File: src/rtl/spi_slave_regfile.sv
// SPI slave register-file back end: decodes CS frames (command byte, then data bytes) into
// writes and read loads on a 2**ADDR_W x 8 bank. Define SPI_RF_WRITE_LOCK_EN to make reg[0][0] a write lock.
module spi_slave_regfile #(
  parameter int ADDR_W = 4
) (
  input  logic              SCLK,
  input  logic              reset,
  input  logic              CS,
  input  logic              MOSI,
  output logic [7:0]        slaveDataToSend,
  output logic              wr_pulse,
  output logic [ADDR_W-1:0] wr_addr,
  input  logic [ADDR_W-1:0] host_addr,
  output logic [7:0]        host_rdata
);

  localparam int DEPTH = 2 ** ADDR_W;

  typedef enum logic [1:0] {
    ST_CMD = 2'd0,
    ST_WR  = 2'd1,
    ST_RD  = 2'd2
  } state_t;

  state_t            state_q, state_d;
  logic [2:0]        bit_cnt_q, bit_cnt_d;
  logic [6:0]        sr_q, sr_d;
  logic [ADDR_W-1:0] ptr_q, ptr_d;
  logic              wr_pulse_q, wr_pulse_d;
  logic [ADDR_W-1:0] wr_addr_q, wr_addr_d;
  logic [7:0]        sdts_q, sdts_d;
  logic [7:0]        mem_q [DEPTH];
  logic [7:0]        mem_d [DEPTH];

  logic              frame_clr_s;
  logic [7:0]        byte_s;
  logic              byte_done_s;
  logic              write_ok_s;
  logic              wr_en_s;
  logic              rd_load_s;

  // Frame-level state is wiped both by reset and by CS going inactive.
  assign frame_clr_s = reset | CS;
  assign byte_s      = {MOSI, sr_q};
  assign byte_done_s = (bit_cnt_q == 3'd7);

`ifdef SPI_RF_WRITE_LOCK_EN
  assign write_ok_s = (ptr_q == {ADDR_W{1'b0}}) || (mem_q[0][0] == 1'b0);
`else
  assign write_ok_s = 1'b1;
`endif

  // Frame state register, bit counter, shifter, pointer and write strobe.
  always_ff @(negedge SCLK or posedge frame_clr_s) begin
    if (frame_clr_s) begin
      state_q    <= ST_CMD;
      bit_cnt_q  <= 3'd0;
      sr_q       <= 7'd0;
      ptr_q      <= {ADDR_W{1'b0}};
      wr_pulse_q <= 1'b0;
    end else begin
      state_q    <= state_d;
      bit_cnt_q  <= bit_cnt_d;
      sr_q       <= sr_d;
      ptr_q      <= ptr_d;
      wr_pulse_q <= wr_pulse_d;
    end
  end

  // Next frame state: only a completed command byte moves the machine.
  always_comb begin
    state_d = state_q;
    case (state_q)
      ST_CMD: begin
        if (byte_done_s) begin
          state_d = byte_s[7] ? ST_WR : ST_RD;
        end else begin
          state_d = ST_CMD;
        end
      end
      ST_WR:   state_d = ST_WR;
      ST_RD:   state_d = ST_RD;
      default: state_d = ST_CMD;
    endcase
  end

  // Per-state actions on byte completion: address capture, read load, burst write.
  always_comb begin
    wr_en_s   = 1'b0;
    rd_load_s = 1'b0;
    ptr_d     = ptr_q;
    case (state_q)
      ST_CMD: begin
        if (byte_done_s) begin
          ptr_d     = byte_s[ADDR_W-1:0];
          rd_load_s = ~byte_s[7];
        end else begin
          ptr_d     = ptr_q;
        end
      end
      ST_WR: begin
        if (byte_done_s) begin
          wr_en_s = write_ok_s;
          ptr_d   = ptr_q + ADDR_W'(1);
        end else begin
          ptr_d   = ptr_q;
        end
      end
      default: begin
        wr_en_s   = 1'b0;
        rd_load_s = 1'b0;
      end
    endcase
  end

  // Datapath next values for shifter, bank, read response and write report.
  always_comb begin
    bit_cnt_d  = bit_cnt_q + 3'd1;
    sr_d       = byte_s[7:1];
    mem_d      = mem_q;
    wr_pulse_d = wr_en_s;
    if (wr_en_s) begin
      mem_d[ptr_q] = byte_s;
      wr_addr_d    = ptr_q;
    end else begin
      wr_addr_d    = wr_addr_q;
    end
    if (rd_load_s) begin
      sdts_d = mem_q[byte_s[ADDR_W-1:0]];
    end else begin
      sdts_d = sdts_q;
    end
  end

  // Bank and read response survive CS deassertion; only reset clears them.
  always_ff @(negedge SCLK or posedge reset) begin
    if (reset) begin
      for (int i = 0; i < DEPTH; i++) begin
        mem_q[i] <= 8'h00;
      end
      sdts_q    <= 8'h00;
      wr_addr_q <= {ADDR_W{1'b0}};
    end else begin
      mem_q     <= mem_d;
      sdts_q    <= sdts_d;
      wr_addr_q <= wr_addr_d;
    end
  end

  assign slaveDataToSend = sdts_q;
  assign wr_pulse        = wr_pulse_q;
  assign wr_addr         = wr_addr_q;
  assign host_rdata      = mem_q[host_addr];

endmodule
File: config.mk
export PLATFORM = asap7
export DESIGN_NAME = spi_slave_regfile
export DESIGN_NICKNAME = d
export VERILOG_FILES = /design/src/rtl/spi_slave_regfile.sv
export SDC_FILE = /design/constraint.sdc
export NUM_CORES = 1
export LEC_CHECK = 0
export ABC_AREA = 1
export BUFFER_PORTS_ARGS = -buffer_cell BUFx2_ASAP7_75t_R
export CAP_MARGIN = 20
export CORE_AREA = 1 1 21.5 21.7
export CORNER = BC
export DETAILED_ROUTE_END_ITERATION = 12
export DIE_AREA = 0 0 22.5 22.7
export MAX_ROUTING_LAYER = M5
export PLACE_DENSITY = 0.66
export SYNTH_ARGS = -nofsm -noshare
export SYNTH_HDL_FRONTEND = slang
export SYNTH_SLANG_ARGS = --single-unit
File: constraint.sdc
# times in ps, capacitances in fF
create_clock -name SCLK -period 687 [get_ports SCLK]
set_clock_uncertainty 10 [all_clocks]
set_input_delay 137.4 -clock SCLK [delete_from_list [all_inputs] [get_ports SCLK]]
set_output_delay 137.4 -clock SCLK [all_outputs]
set_load 2 [all_outputs]
==> out/metrics.csv, run 1 <==
stage,metric,value,unit
synthesis,async_reset_ff_share,100,%
setup_path,r2r-start,sr_q[0],
synthesis,syn_avg_cell_area,0.133,um^2
setup_path,slowest_stage,DFFASRHQNx1,
global_routing,grtUsageTotal,12.4,%
power_and_ir_drop,irDropWorstVdd,2.33,mV
flow_run,cap_violations,0,
setup_path,crit_cells,6,
power_and_ir_drop,clkPwrFrac,58.9,%
setup_path,worst-path-max-fanout,3,
cells_and_area,syn_to_final_growth,13.5,%
clock_tree,cts_tree,built,
synthesis,netlist_instances,1253,
global_routing,grt_pass1_vias,11601,
cells_and_area,post_route_cells_drive_above_1_share,15.0,%
setup_path,r2r_slack,338,ps
drt,ant_nets,0,
clock_tree,ctsHtreeMaxLevel,4,
global_routing,grt_pass1_wl,6.05,mm
setup_path,worstSetupEndpoint,host_rdata[2],
synthesis,yosys-top-cells-area,"DFFASRHQNx1, NAND2x1, NAND3x1",
synthesis,syn_area,166,um^2
die,ios,29,
synthesis,synth_cell_types,29,
die,die_x,22.5,um
power_and_ir_drop,p_leak,97.1,nW
die,core-area,420,um^2
die,rows,76,
setup_path,crit_top_cell,AO21x1,
drt,via_per_inst,7.19,
power_and_ir_drop,cellPowerDensity,4180,nW/um^2
sta,setup_slack,-12.5,ps
placed_design,portBuffers,28,
setup_path,critical_path_class,register to output port,
setup_path,cp-end-kind,output port,
global_routing,grt_max_degree,56,
worst_hold_path,worstHoldPathType,register to register,
synthesis,seq_area_frac_synth,35.8,%
setup_path,critPathBufInv,1,
clock_tree,clk_latency,74,ps
die,die_area,511,um^2
drt,via_count,12439,
sta,hold_viol,0,
setup_path,path_cells,AO21x1 > AO21x1 > NAND2x1 > NOR2x1 > OAI21x1 > BUFx3,
drt,drt-wirelength-per-cell,2.28,um
die,die_h,22.7,um
synthesis,yosysTopAreaCell,DFFASRHQNx1,
power_and_ir_drop,switchingPower,0.326,mW
cells_and_area,final_util,45.0,%
power_and_ir_drop,pwr-share-seq,26.6,%
clock_tree,cts_buffer_depth,2,
sta,relSlewSlack,32.5,%
drt,dr.pass1.iters,4,
clock_tree,clkSinkCount,157,
setup_path,crit_required,540,ps
setup_path,worstSetupStartpoint,mem_q[58],
drt,drc,0,
drt,drt_wl_total,3.95,mm
sta,grt_setup_unrepaired,yes,
sta,drv_slew,0,
synthesis,ys_ff_latch,157,
setup_path,slowest_delay,46,ps
sta,fin_setup_tns,-67.3,ps
setup_path,reg2reg_depth,8,
setup_path,cp_data_arrival_time,552,ps
setup_path,r2r_end,slaveDataToSend[0],
power_and_ir_drop,swShare,41.4,%
power_and_ir_drop,p_int,0.463,mW
clock_tree,clock-root-buffer,BUFx4,
clock_tree,cts_made_buffers,17,
synthesis,ys.flop_type,DFFASRHQNx1,
status,violations,negative setup slack,
sta,timing.hold.ws,26.2,ps
global_routing,overflow,0,
setup_path,cp_top_family,compound AO/OA/AOI/OAI gates,
die,initial_core_util,39.6,%
cells_and_area,diodes,0,
drt,drtIter0Drc,191,
synthesis,yosys_warnings,1,
clock_tree,clk_pin_slew,8,ps
placed_design,dpl.hpwl,2.35,mm
power_and_ir_drop,combinationalPowerShare,14.5,%
placed_design,gp_congestion,0.607,
synthesis,yosysMostFrequentCell,NAND2x1,
setup_path,startpoint_type,register,
cells_and_area,final_nets,1573,
sta,tightest_slew,216,ps
synthesis,synth_top_area_share,35.8,%
synthesis,synthTopCellsByCount,"NAND2x1, DFFASRHQNx1, AO21x1",
sta,finalSetupViolCount,8,
status,status,"finished, violations left",
## registers in the layout, summed over array words and instances, names as in the netlist
signal	count
mem_q	128
slaveDataToSend	8
sr_q	7
ptr_q	4
wr_addr	4
bit_cnt_q	3
state_q	2
wr_pulse	1
## power by group through the flow
stage          combinational (mW)  clock, mW  sequential, mW
6_report                    0.114      0.465           0.210
2_1_floorplan              0.0949     0.0686           0.212
3_5_place_dp                0.112     0.0686           0.214
4_1_cts                     0.113      0.466           0.210
3_3_place_gp                0.112     0.0686           0.214
5_1_grt                     0.119      0.498           0.210
## timing repair
action,CTS,global route
setup buffers,25,10
pin swaps,16,11
endpoints found under the setup margin,8,8
gates resized for setup,12,2
cloned,0,0
hold buffers,0,0
## kinds of logic (layout without fill, tap and decap cells)
family | after synthesis | after routing | synth area share [%]
AO/OA/AOI/OAI | 379 | 379 | 23.6
other | 1 | 157 | 0.0263
AND/OR/NAND/NOR | 501 | 501 | 32.0
flip-flops | 157 | 157 | 35.8
buffers and inverters | 213 | 381 | 8.45
XOR/XNOR | 2 | 2 | 0.193
## routing by layer
layer	global-route usage [%]	up-vias	wire [um]	part of all wire (%)
M3	19.8	830	2020	51
M5	2.74	0	114	2.9
M7	-	-	0	0
M4	2.90	145	435	11
M6	-	0	0	0
M2	20.7	6935	1380	35
M1	-	4529	-	-
## worst min-delay path by stage
stage / start / end / depth (start not counted)
detailed placement: bit_cnt_q[0] / bit_cnt_q[0] / 0
floorplan: bit_cnt_q[0] / bit_cnt_q[0] / 0
finish: bit_cnt_q[0] / bit_cnt_q[0] / 0
global route: bit_cnt_q[0] / bit_cnt_q[0] / 0
global placement: bit_cnt_q[0] / bit_cnt_q[0] / 0
CTS: bit_cnt_q[0] / bit_cnt_q[0] / 0
## per-stage QoR
| step | area (um^2) | setup slack, ps | std cells | total power [mW] |
|---|---|---|---|---|
| floorplan | 173 | 70.5 | 1409 | 0.376 |
| global placement | 173 | 60.0 | 1504 | 0.394 |
| detailed placement | 174 | 57.9 | 1507 | 0.394 |
| CTS | 188 | -15.2 | 1719 | 0.789 |
| global route | 189 | -19.9 | 1729 | 0.827 |
| finish | 189 | -12.5 | 1729 | 0.789 |
## cells in the final DEF, fill, tap and decap left out
master,n
BUFx4,1
NAND3x1,120
BUFx2,20
INVx3,9
BUFx16f,3
AO21x2,1
NAND2x1,313
XOR2x2,2
AOI22x1,1
OA21x2,63
NOR2x2,3
AND2x2,28
CKINVDCx5p33,2
NAND2x2,6
AND3x1,2
AND3x4,1
INVx4,1
INVx1,253
NOR2x1,23
AND2x4,3
AOI21x1,125
BUFx6f,3
AO21x1,143
OAI22x1,2
BUFx3,60
OAI21x1,44
INVx5,3
TIEHIx1,157
BUFx24,1
AND3x2,2
BUFx10,16
INVx2,9
DFFASRHQNx1,157
## cell type report
cell class | instances | area [um^2]
clock buffer | 18 | 3.81
clock inverter | 170 | 8.34
fill | 2138 | 231
inverter | 107 | 4.94
multi-input combinational | 882 | 92.9
sequential | 157 | 59.5
tap | 152 | 4.43
tie | 157 | 6.87
timing repair buffer | 86 | 8.11
Power figures use the tool's default switching activity.
==> inputs of run 2 (changes only) <==
Settings changed: CORE_AREA 1 1 21.5 21.7 to 1 1 19.2 19.4, DIE_AREA 0 0 22.5 22.7 to 0 0 20.2 20.4, PLACE_DENSITY 0.66 to 0.78.
==> out/metrics.csv, run 2 (synthesized netlist as in run 1, its figures left out) <==
stage,metric,value,unit
setup_path,slowest_delay,42,ps
clock_tree,clk_latency,74,ps
setup_path,startpoint_type,register,
clock_tree,cts_made_buffers,17,
drt,ant_nets,0,
power_and_ir_drop,irDropWorstVdd,2.45,mV
setup_path,slowest_stage,DFFASRHQNx1,
clock_tree,clock-root-buffer,BUFx4,
setup_path,crit_top_cell,OAI21x1,
setup_path,path_cells,INVx1 > OA21x2 > OAI21x1 > AOI21x1 > OAI21x1 > NAND2x1 > BUFx3,
clock_tree,cts_buffer_depth,2,
setup_path,crit_required,540,ps
cells_and_area,layout_commonest_cell,NAND2x1,
global_routing,grt_pass1_vias,11678,
worst_hold_path,min-delay-start,bit_cnt_q[0],
global_routing,grt_pass1_wl,5.94,mm
clock_tree,cts_tree,built,
status,violations,negative setup slack,
setup_path,cp_data_arrival_time,551,ps
drt,drt_wl_total,3.80,mm
flow_run,cap_violations,0,
global_routing,overflow,0,
cells_and_area,syn_to_final_growth,14.0,%
sta,grt_setup_unrepaired,yes,
setup_path,r2r_slack,342,ps
setup_path,critical_path_class,register to output port,
cells_and_area,post_route_cells_drive_above_1_share,14.9,%
global_routing,grt_max_degree,70,
placed_design,gp_congestion,0.616,
cells_and_area,layout_common_cells,"NAND2x1, INVx1, DFFASRHQNx1, TIEHIx1, AO21x1",
clock_tree,clk_pin_slew,8,ps
placed_design,dpl_worst_slack,58.6,ps
setup_path,cp_top_family,compound AO/OA/AOI/OAI gates,
drt,drc,0,
cells_and_area,final_util,57.8,%
worst_hold_path,hold_path_depth,0,
worst_hold_path,hold_end,bit_cnt_q[0],
worst_hold_path,worstHoldPathType,register to register,
drt,via_per_inst,7.26,
die,initial_core_util,50.7,%
power_and_ir_drop,p_leak,98.8,nW
die,rows,67,
placed_design,dpl.hpwl,2.20,mm
cells_and_area,final_nets,1568,
clock_tree,ctsHtreeMaxLevel,4,
sta,setup_slack,-11.5,ps
cells_and_area,largest_register,mem_q,
drt,via_count,12378,
die,die_area,412,um^2
placed_design,portBuffers,28,
sta,hold_viol,0,
drt,dr.pass1.iters,6,
sta,relSlewSlack,21.2,%
setup_path,critPathBufInv,2,
sta,finalSetupViolCount,8,
drt,drtIter0Drc,204,
drt,drt-wirelength-per-cell,2.23,um
cells_and_area,diodes,0,
clock_tree,clkSinkCount,157,
die,core-area,328,um^2
global_routing,grtUsageTotal,14.9,%
setup_path,cp-end-kind,output port,
setup_path,reg2reg_depth,7,
status,status,"finished, violations left",
sta,tightest_slew,252,ps
sta,drv_slew,0,
power_and_ir_drop,cellPowerDensity,4590,nW/um^2
setup_path,r2r_end,slaveDataToSend[1],
die,ios,29,
die,die_x,20.2,um
die,die_h,20.4,um
setup_path,r2r-start,sr_q[0],
cells_and_area,largest_reg_flops,128,
setup_path,worst-path-max-fanout,2,
## run 2: changes by cell type in the layout (fill, tap and decap cells not counted), sizes merged
cell	delta
INV	-5
## run 2: worst max path at each step
| stage | start | endpoint | slack (ps) | cells after the start |
|---|---|---|---|---|
| after global placement | mem_q[88] | host_rdata[0] | 60 | 7 |
| after CTS | mem_q[88] | host_rdata[0] | -17 | 7 |
| after floorplan | reset | mem_q[0] | 71 | 1 |
| after global routing | mem_q[25] | host_rdata[1] | -21 | 7 |
| after detailed placement | mem_q[88] | host_rdata[0] | 59 | 7 |
| final | mem_q[25] | host_rdata[1] | -12 | 7 |
## run 2: what timing repair did
item	4_1_cts	5_1_grt
hold buffers	0	0
pin swaps	20	4
setup endpoints to repair	8	8
setup buffers	24	8
resized for setup	16	2
## run 2: routing by layer
metal  wire, um  global-route usage [%]  vias to the layer above
M1            -                       -                     4519
M7            0                       -                        -
M6            0                       -                        0
M5           86                    2.99                        0
M2         1210                    24.4                     6769
M3         1980                    24.6                      970
M4          524                    3.81                      120
## run 2: worst register-to-register path: stages, from the launching register on
cell and delay, ps:
DFFASRHQNx1 107, INVx3 70, BUFx16f 43, NAND2x1 49
AOI21x1 12, AOI21x1 14, AOI21x1 12, AOI21x1 10
## run 2: layout make-up
cell class	instances	area [um^2]
clock buffer	23	5.79
multi-input combinational	882	92.9
inverter	107	5.00
tap	134	3.91
sequential	157	59.5
fill	1685	138
timing repair buffer	81	7.79
clock inverter	165	7.95
tie	157	6.87
## run 2: where the power goes
group | internal, mW | leakage, nW | switching, mW | total [mW]
registers | 0.208 | 16.4 | 0.00228 | 0.210
clock network | 0.300 | 8.75 | 0.249 | 0.549
logic | 0.0371 | 73.7 | 0.0749 | 0.112
## run 2: through the flow
stage / area, um^2 / hold WS [ps] / setup TNS [ps] / instances / power [mW]
after CTS: 188 / 26.9 / -74.8 / 1695 / 0.869
after floorplan: 173 / 25.0 / 0 / 1409 / 0.376
after global placement: 172 / 26.7 / 0 / 1483 / 0.392
after global routing: 190 / 27.7 / -129 / 1706 / 0.905
after detailed placement: 172 / 28.0 / 0 / 1484 / 0.392
final: 190 / 26.6 / -59.4 / 1706 / 0.872
==> inputs of run 3 (changes only) <==
Settings changed: CORE_AREA 1 1 19.2 19.4 to 1 1 17.2 17.4, DIE_AREA 0 0 20.2 20.4 to 0 0 18.2 18.4, PLACE_DENSITY 0.78 to 0.92.
==> out/metrics.csv, run 3 (synthesized netlist as in run 1, its figures left out) <==
stage,metric,value,unit
status,status,"finished, violations left",
status,violations,negative setup slack,
power_and_ir_drop,p_int,0.549,mW
cells_and_area,diodes,0,
setup_path,slowest_delay,45,ps
cells_and_area,syn_to_final_growth,14.6,%
power_and_ir_drop,irDropWorstVdd,2.36,mV
setup_path,r2r_slack,322,ps
clock_tree,clock-root-buffer,BUFx4,
placed_design,dp.cells,1469,
drt,drt-wirelength-per-cell,2.39,um
flow_run,cap_violations,0,
cells_and_area,largest_register,mem_q,
clock_tree,cts_made_buffers,17,
die,ios,29,
drt,drtIter0Drc,283,
clock_tree,cts_buffer_depth,2,
sta,relSlewSlack,14.0,%
setup_path,crit_required,540,ps
clock_tree,cts_tree,built,
sta,fin_setup_tns,-99.2,ps
clock_tree,clk_pin_slew,8,ps
drt,drc,0,
clock_tree,ctsHtreeMaxLevel,4,
sta,setup_slack,-22.5,ps
drt,via_count,12898,
sta,drv_slew,0,
setup_path,r2r-start,sr_q[0],
global_routing,overflow,0,
setup_path,path_cells,INVx1 > OA21x2 > AOI21x1 > AOI21x1 > NAND2x1 > NAND2x1 > BUFx3,
die,die_x,18.2,um
placed_design,dpl.hpwl,2.11,mm
setup_path,critPathBufInv,2,
cells_and_area,layout_common_cells,"NAND2x1, INVx1, DFFASRHQNx1, TIEHIx1, AO21x1",
power_and_ir_drop,cellPowerDensity,4710,nW/um^2
drt,drt_wl_total,4.06,mm
power_and_ir_drop,p_leak,99.5,nW
worst_hold_path,worstHoldPathType,register to register,
power_and_ir_drop,combinationalPowerShare,12.6,%
cells_and_area,final_nets,1577,
power_and_ir_drop,power.total,0.899,mW
setup_path,critical_path_class,register to output port,
global_routing,grt_pass1_vias,12378,
setup_path,cp_top_family,flip-flops,
worst_hold_path,hold_end,bit_cnt_q[0],
die,die_area,335,um^2
die,initial_core_util,63.6,%
cells_and_area,num-fill-cells,972,
setup_path,cp_data_arrival_time,562,ps
drt,route.m3.wl,2.18,mm
clock_tree,clkSinkCount,157,
sta,tightest_slew,275,ps
global_routing,grt_max_degree,70,
setup_path,reg2reg_depth,7,
placed_design,portBuffers,28,
drt,m4WireLength,677,um
sta,hold_viol,0,
worst_hold_path,hold_path_depth,0,
sta,finalSetupViolCount,8,
power_and_ir_drop,clkPwrFrac,64.0,%
setup_path,cp-end-kind,output port,
die,rows,60,
setup_path,slowest_stage,DFFASRHQNx1,
cells_and_area,layoutNonFillerInstCount,1701,
drt,ant_nets,0,
cells_and_area,largest_reg_flops,128,
global_routing,grt_pass1_wl,6.35,mm
sta,grt_setup_unrepaired,yes,
power_and_ir_drop,swShare,38.9,%
global_routing,grtUsageTotal,19.5,%
drt,drt-m2-wl,1.04,mm
cells_and_area,layout_commonest_cell,NAND2x1,
setup_path,r2r_end,slaveDataToSend[1],
worst_hold_path,min-delay-start,bit_cnt_q[0],
die,core-area,262,um^2
drt,dr.pass1.iters,4,
cells_and_area,post_route_cells_drive_above_1_share,15.6,%
power_and_ir_drop,switchingPower,0.350,mW
setup_path,worst-path-max-fanout,2,
power_and_ir_drop,pwr-share-seq,23.4,%
placed_design,gp_congestion,0.637,
drt,via_per_inst,7.58,
clock_tree,clk_latency,77,ps
setup_path,startpoint_type,register,
die,die_h,18.4,um
==> run 3: changes by cell type in the layout (fill, tap and decap cells not counted), sizes merged <==
| cell | delta |
|---|---|
| INV | -4 |
| CKINVDC | +4 |
| BUF | +9 |
==> run 3: through the flow <==
step                      util [%]  area [um^2]  worst slack, ps  hold slack, ps
after floorplan                  -          173             70.5            25.0
after global placement        65.6          171             61.1            26.7
after detailed placement      65.6          171             60.7            27.3
after CTS                     72.4          189            -12.5            26.3
after global routing          72.9          191            -25.9            27.2
final                         72.9          191            -22.5            26.7
==> run 3: worst max path at each step <==
| stage | to | startpoint | depth (start not counted) | slack (ps) |
|---|---|---|---|---|
| floorplan | mem_q[0] | reset | 1 | 71 |
| global placement | host_rdata[7] | mem_q[95] | 7 | 61 |
| detailed placement | host_rdata[7] | mem_q[95] | 7 | 61 |
| CTS | host_rdata[7] | mem_q[31] | 7 | -12 |
| global route | host_rdata[7] | mem_q[31] | 7 | -26 |
| finish | host_rdata[7] | mem_q[31] | 7 | -23 |
==> run 3: worst reg2reg max path, stage delays in order (launching register included) <==
cell and delay [ps]:
DFFASRHQNx1 99, INVx3 89, BUFx6f 45, NAND2x1 54
AOI21x1 13, AOI21x1 15, AOI21x1 11, AOI21x1 11
==> run 3: repair_timing <==
item,4_1_cts,5_1_grt
setup endpoints to repair,8,8
cloned,0,0
pin swaps,16,14
hold buffers,0,0
setup buffers,34,10
resized for setup,16,2
==> run 3: cell type report <==
| type | count | area [um^2] | area share, % |
|---|---|---|---|
| Sequential cell | 157 | 59.5 | 31.2 |
| Clock buffer | 23 | 5.79 | 3.04 |
| Multi-Input combinational cell | 882 | 92.9 | 48.7 |
| Tie cell | 157 | 6.87 | 3.60 |
| Clock inverter | 165 | 9.00 | 4.72 |
| Tap cell | 120 | 3.50 | 1.84 |
| Timing Repair Buffer | 90 | 8.05 | 4.22 |
| Inverter | 107 | 5.00 | 2.62 |
==> run 3: routing by layer <==
layer	vias to the layer above	global-route usage (%)	part of all wire, %
M4	203	4.85	17
M2	6740	30.1	26
M5	0	4.70	4.0
M1	4537	-	-
M7	-	-	0
M3	1418	33.0	54
M6	0	-	0
==> run 3: power by group through the flow <==
stage / registers [mW] / logic, mW / clock network (mW)
6_report: 0.210 / 0.113 / 0.575
3_5_place_dp: 0.213 / 0.109 / 0.0686
4_1_cts: 0.210 / 0.110 / 0.566
2_1_floorplan: 0.212 / 0.0949 / 0.0686
5_1_grt: 0.210 / 0.117 / 0.600
3_3_place_gp: 0.213 / 0.108 / 0.0686
